<file path="src/rtl/i2s_tx_if.sv">
// Player-side bus of the I2S transmitter: sample hand-off plus the frame
// position and serial line that the transmitter drives back.
interface i2s_tx_if #(
   parameter int SAMPLE_BITS   = 16,
   parameter int UNDERRUN_BITS = 16
);
   logic [SAMPLE_BITS-1:0]   sample_l;
   logic [SAMPLE_BITS-1:0]   sample_r;
   logic                     sample_valid;
   logic                     mute;
   logic [7:0]               m_sample_index;
   logic                     frame_start;
   logic                     bclk;
   logic                     lrclk;
   logic                     sdata;
   logic [UNDERRUN_BITS-1:0] underrun_count;

   modport master (
      output sample_l, sample_r, sample_valid, mute,
      input  m_sample_index, frame_start, bclk, lrclk, sdata, underrun_count
   );

   modport slave (
      input  sample_l, sample_r, sample_valid, mute,
      output m_sample_index, frame_start, bclk, lrclk, sdata, underrun_count
   );
endinterface

</file>
<file path="src/rtl/i2s_tx.sv">
// Philips I2S transmitter: a free-running 8-bit frame counter paces capture
// and serialisation; BCLK = mclk/4, LRCLK = mclk/256, 32-bit slots.
module i2s_tx #(
   parameter int SAMPLE_BITS   = 16,
   parameter int UNDERRUN_BITS = 16
) (
   input logic   mclk,
   input logic   rst,
   i2s_tx_if.slave bus
);
   logic [7:0]               idx;
   logic [7:0]               nxt;
   logic [4:0]               slot;
   logic                     chan;
   logic [SAMPLE_BITS-1:0]   hold_l;
   logic [SAMPLE_BITS-1:0]   hold_r;
   logic [SAMPLE_BITS-1:0]   word;
   logic [UNDERRUN_BITS-1:0] ucnt;
   logic                     sd;
   logic                     nbit;

   // Decode the slot about to be presented, so sdata changes with bclk falling.
   assign nxt  = idx + 8'd1;
   assign slot = nxt[6:2];
   assign chan = nxt[7];
   assign word = chan ? hold_r : hold_l;

   always_comb begin
      nbit = 1'b0;
      for (int k = 0; k < SAMPLE_BITS; k++)
         if (int'(slot) == SAMPLE_BITS - k) nbit = word[k];
   end

   always_ff @(posedge mclk) begin
      if (rst) begin
         idx    <= 8'd0;
         sd     <= 1'b0;
         hold_l <= '0;
         hold_r <= '0;
         ucnt   <= '0;
      end else begin
         idx <= nxt;
         if (idx == 8'hFF) begin
            if (bus.mute) begin
               hold_l <= '0;
               hold_r <= '0;
            end else if (bus.sample_valid) begin
               hold_l <= bus.sample_l;
               hold_r <= bus.sample_r;
            end else begin
               hold_l <= '0;
               hold_r <= '0;
               if (ucnt != '1) ucnt <= ucnt + 1'b1;
            end
         end
         // Slot 0 of a new frame decodes to 0, so swapping words at 255 never tears.
         if (idx[1:0] == 2'b11) sd <= nbit;
      end
   end

   assign bus.m_sample_index = idx;
   assign bus.frame_start    = (idx == 8'd0);
   assign bus.bclk           = idx[1];
   assign bus.lrclk          = idx[7];
   assign bus.sdata          = sd;
   assign bus.underrun_count = ucnt;
endmodule

</file>
<file path="src/flat_wrapper.sv">
// flat-port wrapper written by rule: the top's interface ports become plain ports
module i2s_tx_flat 
#(
   parameter int SAMPLE_BITS   = 16,
   parameter int UNDERRUN_BITS = 16
)
  (mclk, rst, bus_sample_l, bus_sample_r, bus_sample_valid, bus_mute, bus_m_sample_index, bus_frame_start, bus_bclk, bus_lrclk, bus_sdata, bus_underrun_count);
  i2s_tx_if #(.SAMPLE_BITS(SAMPLE_BITS), .UNDERRUN_BITS(UNDERRUN_BITS)) bus_i ();
  input logic mclk;
  input logic rst;
  input wire logic [$bits(bus_i.sample_l)-1:0] bus_sample_l;
  input wire logic [$bits(bus_i.sample_r)-1:0] bus_sample_r;
  input wire logic [$bits(bus_i.sample_valid)-1:0] bus_sample_valid;
  input wire logic [$bits(bus_i.mute)-1:0] bus_mute;
  output wire logic [$bits(bus_i.m_sample_index)-1:0] bus_m_sample_index;
  output wire logic [$bits(bus_i.frame_start)-1:0] bus_frame_start;
  output wire logic [$bits(bus_i.bclk)-1:0] bus_bclk;
  output wire logic [$bits(bus_i.lrclk)-1:0] bus_lrclk;
  output wire logic [$bits(bus_i.sdata)-1:0] bus_sdata;
  output wire logic [$bits(bus_i.underrun_count)-1:0] bus_underrun_count;
  assign bus_i.sample_l = bus_sample_l;
  assign bus_i.sample_r = bus_sample_r;
  assign bus_i.sample_valid = bus_sample_valid;
  assign bus_i.mute = bus_mute;
  assign bus_m_sample_index = bus_i.m_sample_index;
  assign bus_frame_start = bus_i.frame_start;
  assign bus_bclk = bus_i.bclk;
  assign bus_lrclk = bus_i.lrclk;
  assign bus_sdata = bus_i.sdata;
  assign bus_underrun_count = bus_i.underrun_count;
  i2s_tx #(.SAMPLE_BITS(SAMPLE_BITS), .UNDERRUN_BITS(UNDERRUN_BITS)) u_core (.mclk(mclk), .rst(rst), .bus(bus_i));
endmodule
</file>
<file path="config.mk">
export PLATFORM = ihp-sg13g2
export DESIGN_NAME = i2s_tx_flat
export DESIGN_NICKNAME = d
export VERILOG_FILES = /design/src/rtl/i2s_tx_if.sv /design/src/rtl/i2s_tx.sv /design/src/flat_wrapper.sv
export SDC_FILE = /design/constraint.sdc
export NUM_CORES = 1
export LEC_CHECK = 0
export BUFFER_PORTS_ARGS = -buffer_cell sg13g2_buf_2
export CORE_UTILIZATION = 45
export CTS_CLUSTER_SIZE = 4
export DETAILED_ROUTE_END_ITERATION = 6
export PLACE_DENSITY = 0.64
export SLEW_MARGIN = 0
export SYNTH_ARGS = -nofsm -noshare
export SYNTH_HDL_FRONTEND = slang
export SYNTH_SLANG_ARGS = --single-unit
</file>
<file path="constraint.sdc">
create_clock -name mclk -period 1.9 [get_ports mclk]
set_clock_uncertainty 0.2 [all_clocks]
set_input_delay 0.38 -clock mclk [delete_from_list [all_inputs] [get_ports mclk]]
set_output_delay 0.38 -clock mclk [all_outputs]
set_load 0.01 [all_outputs]
</file>
==> flow_summary.toml <==
[routing]
firstDrtPassIters = 4
drcViolationCount = 0
first_iter_violations = 98
drt_wl_total_um = 11010
avgViaCountPerCell = 5.371
vias = 2696
wire_per_inst_um = 21.93
postRouteAntennaNets = 0

[global_routing]
gr-total-overflow = 0
grt_pass1_vias = 2880
grt_use_total_pct = 7.299
grt_pass1_wl_um = 17460
antenna_found_initial = 0
grt_max_degree = 17

[sta]
setup_slack_ps = 154.2
fmax_mhz = 572.8
final-setup-viol-count = 0
slew_headroom_pct = 89.36
final_max_slew_viol_count = 0
drv_fanout = 1
setup_tns_ps = 0
min_period_ps = 1746
finalCritPeriodShare_pct = 91.88
rsz0062_at_grt = "no"
finalHoldViolations = 0
tightestPinTransition_ps = 266.7

[power_and_ir_drop]
p_int_mw = 2.316
comb_power_share_pct = 3.8
p_per_area_nw_per_um2 = 388.9
seqPwrFrac_pct = 59.5
p_sw_share_pct = 15.58
p_leak_nw = 345.1
p_sw_uw = 427.4
p_clk_share_pct = 36.8
ir_drop_mv = 3.686

[floorplan]
core.rowCount = 29
die_w_um = 146.1
fp.dieH_um = 146.1
initial_utilization_pct = 45.92
tapCellCount = 0
io_pins = 64
coreArea_um2 = 12100
dieArea_um2 = 21350

[yosys]
synth_top_cell_area_share_pct = 50.25
yosysMostFrequentCell = "dfrbpq_1"
ys_seq_elements = 57
synth_flop_cell = "dfrbpq_1"
synth_area_um2 = 5558
synth.distinct_cells = 30
synth_area_leaders = "dfrbpq_1, nand3_1, a21oi_1"
netlist_instances = 345
yosys.area.top_type = "dfrbpq_1"
synth_common_cells = "dfrbpq_1, nand3_1, nand2_1"
yosys_warnings = 1
synth-seq-area-share_pct = 50.25
syn_area_per_cell_um2 = 16.11

[cts]
clk_pin_slew_worst_paths_ps = 30
cts_max_level = 4
cts_buffer_depth = 2
cts_tree = "built"
cts_buffers = 17
cts-hold-fix-buffers = 0
cts_root_buf = "buf_4"
insertion_delay_ps = 330
cts.sinks = 57

[critical_path]
path_max_fanout = 8
cp-start-kind = "flip-flop"
cp_data_arrival_time_ps = 1740
critPathRequiredTime_ps = 1900
r2r_cells = 9
critPathKind = "flip-flop to flip-flop"
cp-end-kind = "flip-flop"

[run]
maxCapViolations = 0

[placement]
dp_slack_ps = 124.4
dp_hpwl_um = 8792
gp_congestion = 0.5026
port_buffers = 63
placement.cell_area_um2 = 6599

[cells_and_area]
nFillCells = 683
antennaDiodeCount = 0
design_area_um2 = 7056
drive_gt1_share_pct = 17.13
area.growth.synth_to_final_pct = 26.97
nNetsFinal = 533

[min_path]
hold_class = "input pin to flip-flop"
hold_depth = 3

[run_status]
violations = "fanout limit"
outcome = "finished with violations"
==> registers in the layout, indices dropped and copies added (netlist names) <==
signal                     flops
u_core.bus.underrun_count     16
u_core.hold_l                 16
u_core.bus.m_sample_index      8
u_core.hold_r                 16
u_core.bus.sdata               1
==> power groups by stage <==
stage	Combinational, mW	Clock [mW]	Sequential (mW)
after floorplan	0.0476	0	1.65
after global placement	0.102	0	1.65
after detailed placement	0.102	0	1.65
after CTS	0.103	1.03	1.63
after global routing	0.116	1.09	1.63
final	0.103	1.01	1.63
==> critical path, cell delays in order (launching register included) <==
cell      delay [ps]
dfrbpq_1         210
and4_1           210
and2_1           130
xnor2_1          170
buf_4            180
mux2_1           110
a21oi_1           60
a221oi_1         160
nor2_1            70
a221oi_1         120
==> routing by layer <==
metal	GRT usage [%]	vias up	wire length (um)
Metal1	-	1481	-
Metal2	17.57	1185	5836
Metal3	12.09	30	5035
Metal4	0.1950	0	136
Metal5	0	-	0
==> per-stage QoR <==
stage | utilization [%] | instances | hold slack [ps] | power (mW)
global placement | 54.53 | 475 | 85.46 | 1.751
CTS | 58.08 | 499 | 12.17 | 2.766
global route | 58.31 | 502 | 5.394 | 2.836
finish | 58.31 | 502 | 25.07 | 2.744
floorplan | - | 401 | 72.68 | 1.700
detailed placement | 54.53 | 475 | 86.96 | 1.750
==> final cells by class <==
type	count	area, um^2	area share [%]
clock buffers	17	391.9	5.554
clock inverters	7	38.10	0.5400
inverters	9	48.99	0.6943
multi-input cells	251	2489	35.28
flip-flops and latches	57	2792	39.57
tie cells	57	413.7	5.863
repair buffers	104	881.8	12.50
==> logic make-up after synthesis <==
logic type	Yosys count	synth area share, %
buf+inv	36	4.832
mux	14	4.571
simple gates	154	23.83
compound gates	60	10.38
other cells	1	0.1306
flops	57	50.25
xor+xnor	23	6.007
==> placed cells by master (no fill, tap or decap), drive strengths merged <==
| cell type | instances |
|---|---|
| nand3b | 2 |
| or2 | 1 |
| and4 | 2 |
| inv | 16 |
| nor4 | 6 |
| nand4 | 3 |
| nor2b | 4 |
| dfrbpq | 57 |
| nand2b | 4 |
| nand2 | 44 |
| nor2 | 27 |
| nor3 | 2 |
| nand3 | 45 |
| xnor2 | 11 |
| and3 | 4 |
| tiehi | 57 |
| or3 | 1 |
| xor2 | 12 |
| a21o | 1 |
| a22oi | 4 |
| buf | 121 |
| mux2 | 14 |
| o21ai | 8 |
| a221oi | 3 |
| and2 | 9 |
| a21oi | 44 |
==> timing repair <==
action / in CTS / in global routing
resized for setup: 0 / 1
setup buffers: 0 / 3
setup endpoints to repair: 0 / 1
==> worst paths after layout <==
check | start | endpoint | slack, ps
hold reg to reg | u_core.hold_r[6] | u_core.hold_r[6] | 100
setup reg to reg | u_core.bus.m_sample_index[3] | u_core.bus.sdata | 150
hold / removal | bus_sample_r[14] | u_core.hold_r[14] | 30
setup / recovery | u_core.bus.m_sample_index[3] | u_core.bus.sdata | 150
No activity file was read; power rests on OpenSTA's default activity.
